===== src/rtl/adder_sum_accumulator.sv =====
// Multi-term accumulator for 5-bit ripple-adder results with a valid/ready handshake on both sides.
// Define ACC_SATURATE_EN to clamp on overflow instead of wrapping modulo 2^ACC_W.
module adder_sum_accumulator #(
    parameter int N_TERMS = 16,
    parameter int ACC_W   = 8
) (
    input  logic             clk,
    input  logic             rst_n,
    input  logic             ena,
    input  logic             clr,
    input  logic             in_valid,
    input  logic [4:0]       in_sum,
    output logic             in_ready,
    output logic             out_valid,
    input  logic             out_ready,
    output logic [ACC_W-1:0] acc_out,
    output logic [4:0]       count,
    output logic             ovf
);

    typedef enum logic [0:0] {
        ST_ACC  = 1'b0,
        ST_DONE = 1'b1
    } state_t;

    localparam logic [4:0] LAST_IDX = 5'(N_TERMS - 1);

    state_t           state_q, state_d;
    logic [ACC_W-1:0] acc_q, acc_d;
    logic [4:0]       count_q, count_d;
    logic             ovf_q, ovf_d;
    logic [ACC_W:0]   sum;

    always_ff @(posedge clk) begin
        if (!rst_n) begin
            state_q <= ST_ACC;
            acc_q   <= '0;
            count_q <= '0;
            ovf_q   <= 1'b0;
        end else begin
            state_q <= state_d;
            acc_q   <= acc_d;
            count_q <= count_d;
            ovf_q   <= ovf_d;
        end
    end

    // The extra top bit of sum is the overflow indication for this term.
    assign sum = {1'b0, acc_q} + {{(ACC_W - 4){1'b0}}, in_sum};

    always_comb begin
        state_d = state_q;
        acc_d   = acc_q;
        count_d = count_q;
        ovf_d   = ovf_q;
        if (ena) begin
            if (clr) begin
                state_d = ST_ACC;
                acc_d   = '0;
                count_d = '0;
                ovf_d   = 1'b0;
            end else begin
                case (state_q)
                    ST_ACC: begin
                        if (in_valid) begin
                            ovf_d   = ovf_q | sum[ACC_W];
`ifdef ACC_SATURATE_EN
                            acc_d   = (ovf_q || sum[ACC_W]) ? {ACC_W{1'b1}} : sum[ACC_W-1:0];
`else
                            acc_d   = sum[ACC_W-1:0];
`endif
                            count_d = count_q + 5'd1;
                            if (count_q == LAST_IDX) begin
                                state_d = ST_DONE;
                            end
                        end
                    end
                    ST_DONE: begin
                        if (out_ready) begin
                            state_d = ST_ACC;
                            acc_d   = '0;
                            count_d = '0;
                            ovf_d   = 1'b0;
                        end
                    end
                    default: state_d = ST_ACC;
                endcase
            end
        end
    end

    always_comb begin
        in_ready  = (state_q == ST_ACC);
        out_valid = (state_q == ST_DONE);
        acc_out   = acc_q;
        count     = count_q;
        ovf       = ovf_q;
    end

endmodule


===== config.mk =====
export PLATFORM = asap7
export DESIGN_NAME = adder_sum_accumulator
export DESIGN_NICKNAME = d
export VERILOG_FILES = /design/src/rtl/adder_sum_accumulator.sv
export SDC_FILE = /design/constraint.sdc
export NUM_CORES = 1
export LEC_CHECK = 0
export ABC_AREA = 1
export BUFFER_PORTS_ARGS = -buffer_cell BUFx4_ASAP7_75t_R
export CAP_MARGIN = 20
export CORE_UTILIZATION = 30
export CORNER = BC
export CTS_BUF_LIST = BUFx8_ASAP7_75t_R
export CTS_CLUSTER_DIAMETER = 10
export DETAILED_ROUTE_END_ITERATION = 16
export PLACE_DENSITY = 0.48
export SLEW_MARGIN = 40
export SYNTH_ARGS = -nofsm -noshare
export SYNTH_HDL_FRONTEND = slang
export SYNTH_SLANG_ARGS = --single-unit

===== constraint.sdc =====
# times in ps, capacitances in fF
create_clock -name clk -period 190 [get_ports clk]
set_input_delay 0 -clock clk [delete_from_list [all_inputs] [get_ports clk]]
set_output_delay 0 -clock clk [all_outputs]
set_load 3 [all_outputs]

After elaboration in Yosys (flattened, before gate mapping) --
Cells that the tools add are included.
Storage, ports and cells: bits in writable memories 0, register bits 15, input port bits 11, bits in latches 0, ROM bits 0, memories kept 0
Cells by class: equality and inequality tests 3, muxes and demuxes 17, $lt $le $gt $ge 0, reductions and logical operators 1, $mul 0, shift operators 0, bitwise gates (word level) 2, add/sub/neg operators 2, div/mod/pow operators 0
Operators with widths (count):
- $mux 8 | 3
- $pmux 8 s2 | 1
- $mux 5 | 3
- $pmux 5 s2 | 1
- $add 8x5->9 | 1
- $mux 1 | 7
- $ne 3x3->1 const B | 2
- $add 5x1->5 const B | 1
- $eq 5x4->1 const B | 1
- $pmux 1 s2 | 2
- $reduce_and 3->1 | 1
- $not 1->1 | 1
- $or 1x1->1 | 1

Depth between registers and ports, before layout --
Gate-level depths: netlist of the first run.
depth in word-level cells 5, depth in mapped cells 9, gate-level depth less buffers 9

Least setup slack after synthesis of the first run --
OpenSTA, ideal clock, no wires.
path type flip-flop to flip-flop, start register state_q, in the netlist out_valid, end register acc_q[7], in the netlist acc_out[7], library setup time 15.3 ps, data arrival time 165.3 ps, path buffers 0, required time 174.7 ps, cell stages (with the launch flop) 9, clock period less this slack 180.6 ps, setup slack 9.4 ps, path through DFFHQNx1 -> INVx4 -> NOR2x2 -> NOR2x2 -> NOR2x2 -> NOR3x2 -> OAI21x1 -> AND2x2 -> NOR2x2
On the way: longest elaborated chain between the ends 3
RTL lines:
- from (decl) | line 28 | state_t state_q, state_d;
- from (signal assigned) | line 41 | state_q <= state_d;
- $not 1->1
- $ne 3x3->1 (no line) or $pmux 8 s2 (tied branches)
- $reduce_and 3->1 (no line) or $mux 8 (tied branches)
- to (signal assigned) | line 37 | acc_q <= '0;
- to (signal assigned) | line 42 | acc_q <= acc_d;
- to (decl) | line 29 | logic [ACC_W-1:0] acc_q, acc_d;
Several ways; a longest one is shown, not always the timed one. A chain may end at the register's enable or synchronous reset.

Final worst setup path of the first run --
start register state_q, in the netlist out_valid, end register count_q[4], in the netlist count[4]
On the way: longest elaborated chain between the ends 3
RTL lines:
- $not 1->1
- $ne 3x3->1 (no line) or $pmux 5 s2 (tied branches)
- $reduce_and 3->1 (no line) or $mux 5 (tied branches)
- to (signal assigned) | line 43 | count_q <= count_d;
- to (decl) | line 30 | logic [4:0] count_q, count_d;
Several ways; a longest one is shown, not always the timed one.

==> summary by stage, run 1 <==
Status
The flow ran to the end, and the final reports show no timing, DRC or antenna violations.

Yosys
The count of yosys warnings during synthesis is 1. After technology mapping, the gate count stands at 118. Each instance of the synthesized netlist takes up on average ~0.12 um^2.

Synthesis instantiated 23 different standard cells from the library. The synthesized design spends more area on one cell type than any other, namely DFFHQNx1. The cell area that synthesis handed to floorplanning was 14.32 um^2. The post-synthesis net count is 129.

Counting flops and latches in the post-synthesis netlist gives 15. The proportion of synthesized chip area in sequential cells is 0.3055. The share of synthesized area in the top cell type comes to 0.3055. After synthesis, the cell types taking the most area are DFFHQNx1 31%, AOI21x1 11%, NAND2x1 9.2%, OAI21x1 7.3%, INVx1 6.4%.

Pwr
Of the total power, combinational logic draws 0.219. The post-route total power is 314.6 uW. The internal portion of the total power is about 230 uW.

The analysis attributes to cell leakage a power of roughly 12 nW. Across the VDD grid, the largest voltage drop is 3.537 mV. The part of the power in the clock network is 0.379. Dividing total power by cell area gives a power density of 16270 nW/um^2.

Of the total power, the share spent switching nets is 0.2774. In this run the power spent charging and discharging nets is between 80 and 90 uW. The sequential share of power is 0.401.

STA
The post-route setup TNS is 0 ps. Setup violations remaining at the end of the flow were counted as 0. The actual transition at the worst max-transition pin is approximately 45 ps.

Between clock sinks in the finished design, the worst skew comes to 1.440 ps. The hold violation count in the final report is 0. The smallest clock period supported by the final layout is computed as 162.5 ps. Derived from the worst setup path, the maximum achievable clock frequency is approximately 6200 MHz. Setup repair after global routing left no endpoint under its margin.

The least setup slack across all paths after layout is 27.51 ps. The share of the clock period used by the worst path is 0.8552. The number of pins with negative max-slew slack in the final report is 0.

Headroom to the max-slew limit came out at 0.8609.

Critical path
STA classifies the critical path startpoint as a flop. At the worst endpoint, the arrival time is 187 ps. The kind of end point of the critical path is a flop. At the worst endpoint, the required time is about 210 ps. The critical path is of the reg2reg type. In this run the worst path has a maximum fanout of 6.

Floorplan
The number of primary I/O pins is 27. The region available for standard cell placement spans 46.29 um^2. Measured along the x axis, the die boundary spans 8.908 um. The initial utilization of the core area, before any placement, comes to 0.3093. The die is 8.908 um tall.

After floorplanning, the core was divided into 25 placement rows. The full die area is around 80 um^2.

Cells and area
The antenna diode count is 0. The fill cell instance count of the final layout is ~240. The net total in the final layout is approximately 160.

In the final layout, the share of cells above drive strength 1 is 0.3947. The area overhead of the layout relative to synthesis is 35.03%.

Placement
The congestion estimate from routability-driven global placement came to 0.4878. The placement-stage worst setup slack is 23.70 ps. In this run the tool buffered the top-level ports with 26 buffer cells. The post-detailed-placement half-perimeter wirelength is 230.4 um.

Clock network
The number of buffers between clock root and the deepest sink is 2. The number of setup buffers added after CTS is 0. The tree built by TritonCTS fans out to 15 sinks. The clock reaches the later pin of the worst-skew pair after ~33 ps. Clock-pin slew was measured on the worst setup and hold paths at 11 ps. The clock tree from TritonCTS is done. In this run the number of H-tree levels came out at 1. In this run the clock root is driven by a BUFx8.

The total clock buffers created by CTS is 3.

Drt
The detailed router finished its first iteration with 17 violations. For this block, the via count after detailed routing is 1006. The detailed-route wire length per cell is 1.322 um. The average via count per standard cell is 4.980. The post-detailed-route DRC marker count is 0. The count of nets left with antenna violations once routing finished came out at 0. Summed over all layers, the routed wires come to 267 um. The first detailed-routing pass took 2 iterations.

Global route
The via count of the first global-routing pass is 1030. The wire length of the first global-routing pass is 448 um. In the global route stage, overall resource usage came out at 0.04600.

For this run the aggregate overflow at the end of global routing stands at 0. Entering global routing, the biggest net connects 10 pins.

Worst hold path
The worst min-delay path category is in2reg.

Flow run
Max-cap violations in this run came to 0.
-- logic make-up (layout without fill, tap and decap cells) --
kind of cell / count (synthesis) / after routing / share of synthesized area
AO/OA/AOI/OAI: 30 / 30 / 0.2332
XOR/XNOR: 5 / 5 / 0.05601
adder cells (fa/ha/maj): 1 / 1 / 0.009165
buffers and inverters: 27 / 61 / 0.09470
flip-flops: 15 / 15 / 0.3055
AND/OR/NAND/NOR: 40 / 40 / 0.3014
-- area by class of cell --
class                   instances  area (um^2)  share of cell area
inverters                      27        1.356             0.07014
well taps                      50        1.458             0.07541
clock inverters                 1      0.05832            0.003017
repair buffers                 30        2.974              0.1538
clock buffers                   3       0.5249             0.02715
flip-flops and latches         15        4.374              0.2262
multi-input cells              76        8.588              0.4442
-- final timing paths --
kind,end,cells after the start,slack (ps),startpoint
setup / recovery,count[4],9,28,out_valid
hold / removal,acc_out[0],4,3,in_sum[0]
setup reg to reg,count[4],9,28,out_valid
hold reg to reg,ovf,1,37,ovf
-- power by group through the flow --
stage	clock network (mW)	registers (mW)	logic [mW]
finish	0.119	0.126	0.0690
global placement	0	0.130	0.0686
CTS	0.121	0.126	0.0699
floorplan	0	0.130	0.0484
detailed placement	0	0.130	0.0688
global route	0.125	0.126	0.0724
-- cell usage after synthesis --
cell type	instances
NAND2x2	1
NAND3x1	3
AOI21x1	13
INVx6	1
NAND2x1	15
OA21x2	1
MAJx2	1
INVx2	4
AO21x1	5
INVx1	21
OAI21x1	9
AND2x2	3
INVx4	1
XOR2x2	1
AND5x1	1
DFFHQNx1	15
OA211x2	2
AND3x1	3
NOR2x1	7
NOR2x2	5
AND3x2	1
XNOR2x2	4
NOR3x2	1
-- sequential cells by signal, summed over array words and instances (netlist names) --
signal,cells
ovf,1
count,5
acc_out,8
out_valid,1
-- routing by layer --
layer	up-vias	wire (um)	track usage
M1	437	-	-
M2	511	108	0.09341
M3	37	127	0.09143
M4	21	17	0.01941
M5	0	13	0.01978
M6	0	0	0
M7	-	0	0
-- cells in the final DEF, fill, tap and decap left out, types with 3 or more instances in the layout --
cell type / netlist / routed
BUFx4: 0 / 26
INVx1: 21 / 21
NAND2x1: 15 / 15
DFFHQNx1: 15 / 15
AOI21x1: 13 / 13
OAI21x1: 9 / 9
NOR2x1: 7 / 7
INVx2: 4 / 5
NOR2x2: 5 / 5
AO21x1: 5 / 5
XNOR2x2: 4 / 4
AND3x1: 3 / 3
AND2x2: 3 / 3
NAND3x1: 3 / 3
BUFx8: 0 / 3
-- stage by stage --
| stage | hold WS, ps | instances | cell area [um^2] | utilization |
|---|---|---|---|---|
| 3_3_place_gp | 26.96 | 196 | 18.60 | 0.4019 |
| 3_5_place_dp | 26.89 | 196 | 18.60 | 0.4019 |
| 4_1_cts | 2.543 | 202 | 19.33 | 0.4176 |
| 6_report | 2.762 | 202 | 19.33 | 0.4176 |
| 2_1_floorplan | 8.161 | 118 | 14.32 | - |
| 5_1_grt | 2.680 | 202 | 19.33 | 0.4176 |
-- worst max-delay path, cell delays in order (launching register included) --
cell	delay [ps]
DFFHQNx1	47
INVx4	11
NOR2x2	9
NOR2x2	11
NOR2x2	18
INVx6	12
NAND2x2	11
NOR2x2	12
OAI21x1	10
AOI21x1	11
-- repair_timing --
item                                   in CTS  in global routing
setup endpoints to repair                   0                  0
hold buffers                                2                  0
endpoints found under the hold margin       5                  0
gates resized for setup                     0                  0
Power figures use the tool's default switching activity.
==> run 2: changes to the inputs <==
Settings changed: CTS_BUF_LIST BUFx8_ASAP7_75t_R to not set.
==> run 2 against run 1 <==
Count of clock-buffer cells in the layout up 1; register-to-register slack got worse by 2 ps; combinational power rose by 1%; hold slack improved by 0.38 ps; first-iteration DRC count fell by 41%; clock power fell by 16%; setup slack lost 2.0 ps; utilization is essentially flat; non-clock buffer count grew 2; power is 6.1% lower.
==> summary by stage, run 2 (synthesis results as in run 1) <==
Placement
The placement-stage worst setup slack is 23.70 ps (unchanged). The post-detailed-placement half-perimeter wirelength is 230.4 um (unchanged). The number of buffer cells added on primary ports came to 26 (unchanged). The final estimated routing congestion in global placement came to 0.4878 (unchanged).

Global route
The largest net degree at the start of global routing is 10 (unchanged). The via count of the first global-routing pass is 1029 (was 1030). The aggregate global routing overflow is 0 (unchanged).

The wire length of the first global-routing pass is 450 um (was 448 um). The global-route usage over all layers came to 0.04646 (was 0.04600).

Floorplan
The number of primary I/O pins came to 27 (unchanged). The die span in x was 8.908 um (unchanged). The starting density of the core is 0.3093 (unchanged).

The full die area is 79.35 um^2 (unchanged). The number of placement rows came to 25 (unchanged). The height of the die is 8.908 um (unchanged). The area inside the core boundary came to 46.29 um^2 (unchanged).

STA
The share of the clock period used by the worst path is 0.8658 (was 0.8552). The post-route setup TNS was 0 ps (unchanged). The minimum period implied by the final worst setup slack was 164.5 ps (was 162.5 ps).

The least setup slack across all paths after layout was 25.50 ps (was 27.51 ps). The hold violation count in the final report was 0 (unchanged). The worst clock skew is 2.599 ps (was 1.440 ps). The number of pins with negative max-slew slack in the final report is 0 (unchanged). The worst-case hold slack is 3.142 ps (was 2.762 ps).

Unrepaired setup endpoints after global routing: false (unchanged). The headroom to the max-slew limit was 0.8610 (was 0.8609). The upper clock frequency limit is 6079 MHz (was 6154 MHz). The count of endpoints failing setup in the final report was 0 (unchanged). The actual transition at the worst max-transition pin came to 44.49 ps (was 44.50 ps).

Pwr
The net switching component of the power is 85.04 uW (was 87.25 uW). The highest ir drop seen on vdd is 2.587 mV (was 3.537 mV). The static leakage is 12.15 nW (was 12.19 nW). The net switching fraction of the power came to 0.2879 (was 0.2774). The post-route total power is 295.3 uW (was 314.6 uW). The part of the power in the clock network was 0.340 (was 0.379).

The power density normalized to cell area is 15260 nW/um^2 (was 16270 nW/um^2). The sequential share of power is 0.423 (was 0.401). The combinational share of power is 0.237 (was 0.219). The internal portion of total power came to 210.3 uW (was 227.3 uW).

Clock network
The post-CTS repair timing setup buffer count is 0 (unchanged). The source-to-sink clock delay at the later pin of the worst-skew pair is 33 ps (about the same). The total number of clock tree sinks came to 15 (unchanged).

The H-tree depth is 1 (unchanged). The clock tree root buffer cell is BUFx2 (was BUFx8). The number of buffers between clock root and the deepest sink is 2 (unchanged). The clock tree from TritonCTS is done (unchanged). The total clock buffers created by CTS is 3 (unchanged). The clock transition time at the flip-flop clock pins of the worst setup and hold paths is 23 ps (was 11 ps).

Critical path
The arrival time at the worst endpoint is 189 ps (was 187 ps). The stage delay of the slowest cell on the critical path is 49 ps (was 47 ps). CP cell instances: INVx4, NOR2x2, NOR2x2, NOR2x2, INVx6, NAND2x2, NOR2x2, OAI21x1, AOI21x1 (unchanged). The register-to-register setup slack was 25 ps (was 28 ps). The buffers plus inverters on the worst setup path is 2 (unchanged). The data required time at the worst endpoint is 215 ps (about the same).

The slowest cell on the critical path is DFFHQNx1 (unchanged). The type of the worst setup path was reg2reg (unchanged). The kind of end point of the critical path is a flop (unchanged). The family of cells with the greatest summed delay on the critical path is simple AND/OR/NAND/NOR gates (unchanged). The type of element launching the critical path is a flop (unchanged).

The most prevalent standard cell on the critical path is NOR2x2 (unchanged). The maximum fanout along the worst path is 6 (unchanged).

Cells and area
Commonest non-fill, non-tap cells in the layout: 26 x BUFx4, 21 x INVx1, 15 x NAND2x1, 15 x DFFHQNx1, 13 x AOI21x1 (unchanged). The area overhead of the layout relative to synthesis is 35.13% (was 35.03%). The number of flip-flops in the largest register was 8 (unchanged).

The most frequent standard cell in the layout excluding fill and tap cells is BUFx4 (unchanged). The antenna diode count is 0 (unchanged). The net total in the final layout is 166 (was 164). The fraction of layout instances using a drive strength above 1 is 0.4026 (was 0.3947). The fill cell instance count of the final layout came to 252 (was 244).

Worst hold path
The worst min-delay path category was in2reg (unchanged).

Status
Status: finished, final reports clean (unchanged).

Drt
The total via count in the routed design is 1021 (was 1006). The number of routed nets with antenna violations came to 0 (unchanged). The detailed-route wire length per cell is 1.324 um (was 1.322 um).

The number of iterations in the first detailed-routing pass is 2 (unchanged). The detailed router's first-iteration violation count is 10 (was 17). The average via count per standard cell came to 5.005 (was 4.980). The total wire length after detailed routing is 270 um (was 267 um). The post-detailed-route DRC marker count came to 0 (unchanged).

Flow run
The number of max-capacitance violations reported came to 0 (unchanged).
## run 2: cell count changes in the layout (fill, tap and decap cells not counted)
cell,change
INVx2,-1
BUFx12,+1
BUFx2,+5
BUFx8,-3
## run 2: path summary, 6_finish.rpt
| kind | from | end | cells after the start |
|---|---|---|---|
| setup / recovery | out_valid | count[4] | 9 |
| hold / removal | rst_n | acc_out[4] | 4 |
| setup reg to reg | out_valid | count[4] | 9 |
| hold reg to reg | ovf | ovf | 1 |
## run 2: power by group through the flow
stage               sequential [mW]  clock [mW]  combinational [mW]
floorplan                     0.130           0              0.0484
global placement              0.130           0              0.0686
detailed placement            0.130           0              0.0688
CTS                           0.125       0.103              0.0704
global route                  0.125       0.106              0.0734
finish                        0.125       0.100              0.0699
## run 2: what timing repair did
action / 4_1_cts / 5_1_grt
hold buffers: 3 / 1
resized for setup: 0 / 0
hold endpoints to repair: 5 / 1
## run 2: cell type report
cell class                      instances  area (um^2)  area share
Multi-Input combinational cell         76        8.588      0.4439
Sequential cell                        15        4.374      0.2261
Tap cell                               50        1.458     0.07536
Inverter                               27        1.356     0.07008
Timing Repair Buffer                   32        3.120      0.1613
Clock buffer                            4       0.4520     0.02336
## run 2: metal layers
layer	wire length, um	track usage
M2	110	0.09575
M3	127	0.09020
M4	16	0.01784
M5	15	0.02308
M6	0	0
M7	0	0
## run 2: metrics by stage
stage / instance area, um^2 / utilization / std cells
finish: 19.35 / 0.4180 / 204
detailed placement: 18.60 / 0.4019 / 196
global placement: 18.60 / 0.4019 / 196
floorplan: 14.32 / - / 118
CTS: 19.27 / 0.4164 / 203
global route: 19.35 / 0.4180 / 204
## run 2: worst register-to-register path: cells and delay by family (launching register included)
kind / cells / stage delay (ps)
simple gates: 5 / 63
flops: 1 / 49
buf+inv: 2 / 24
compound gates: 2 / 21
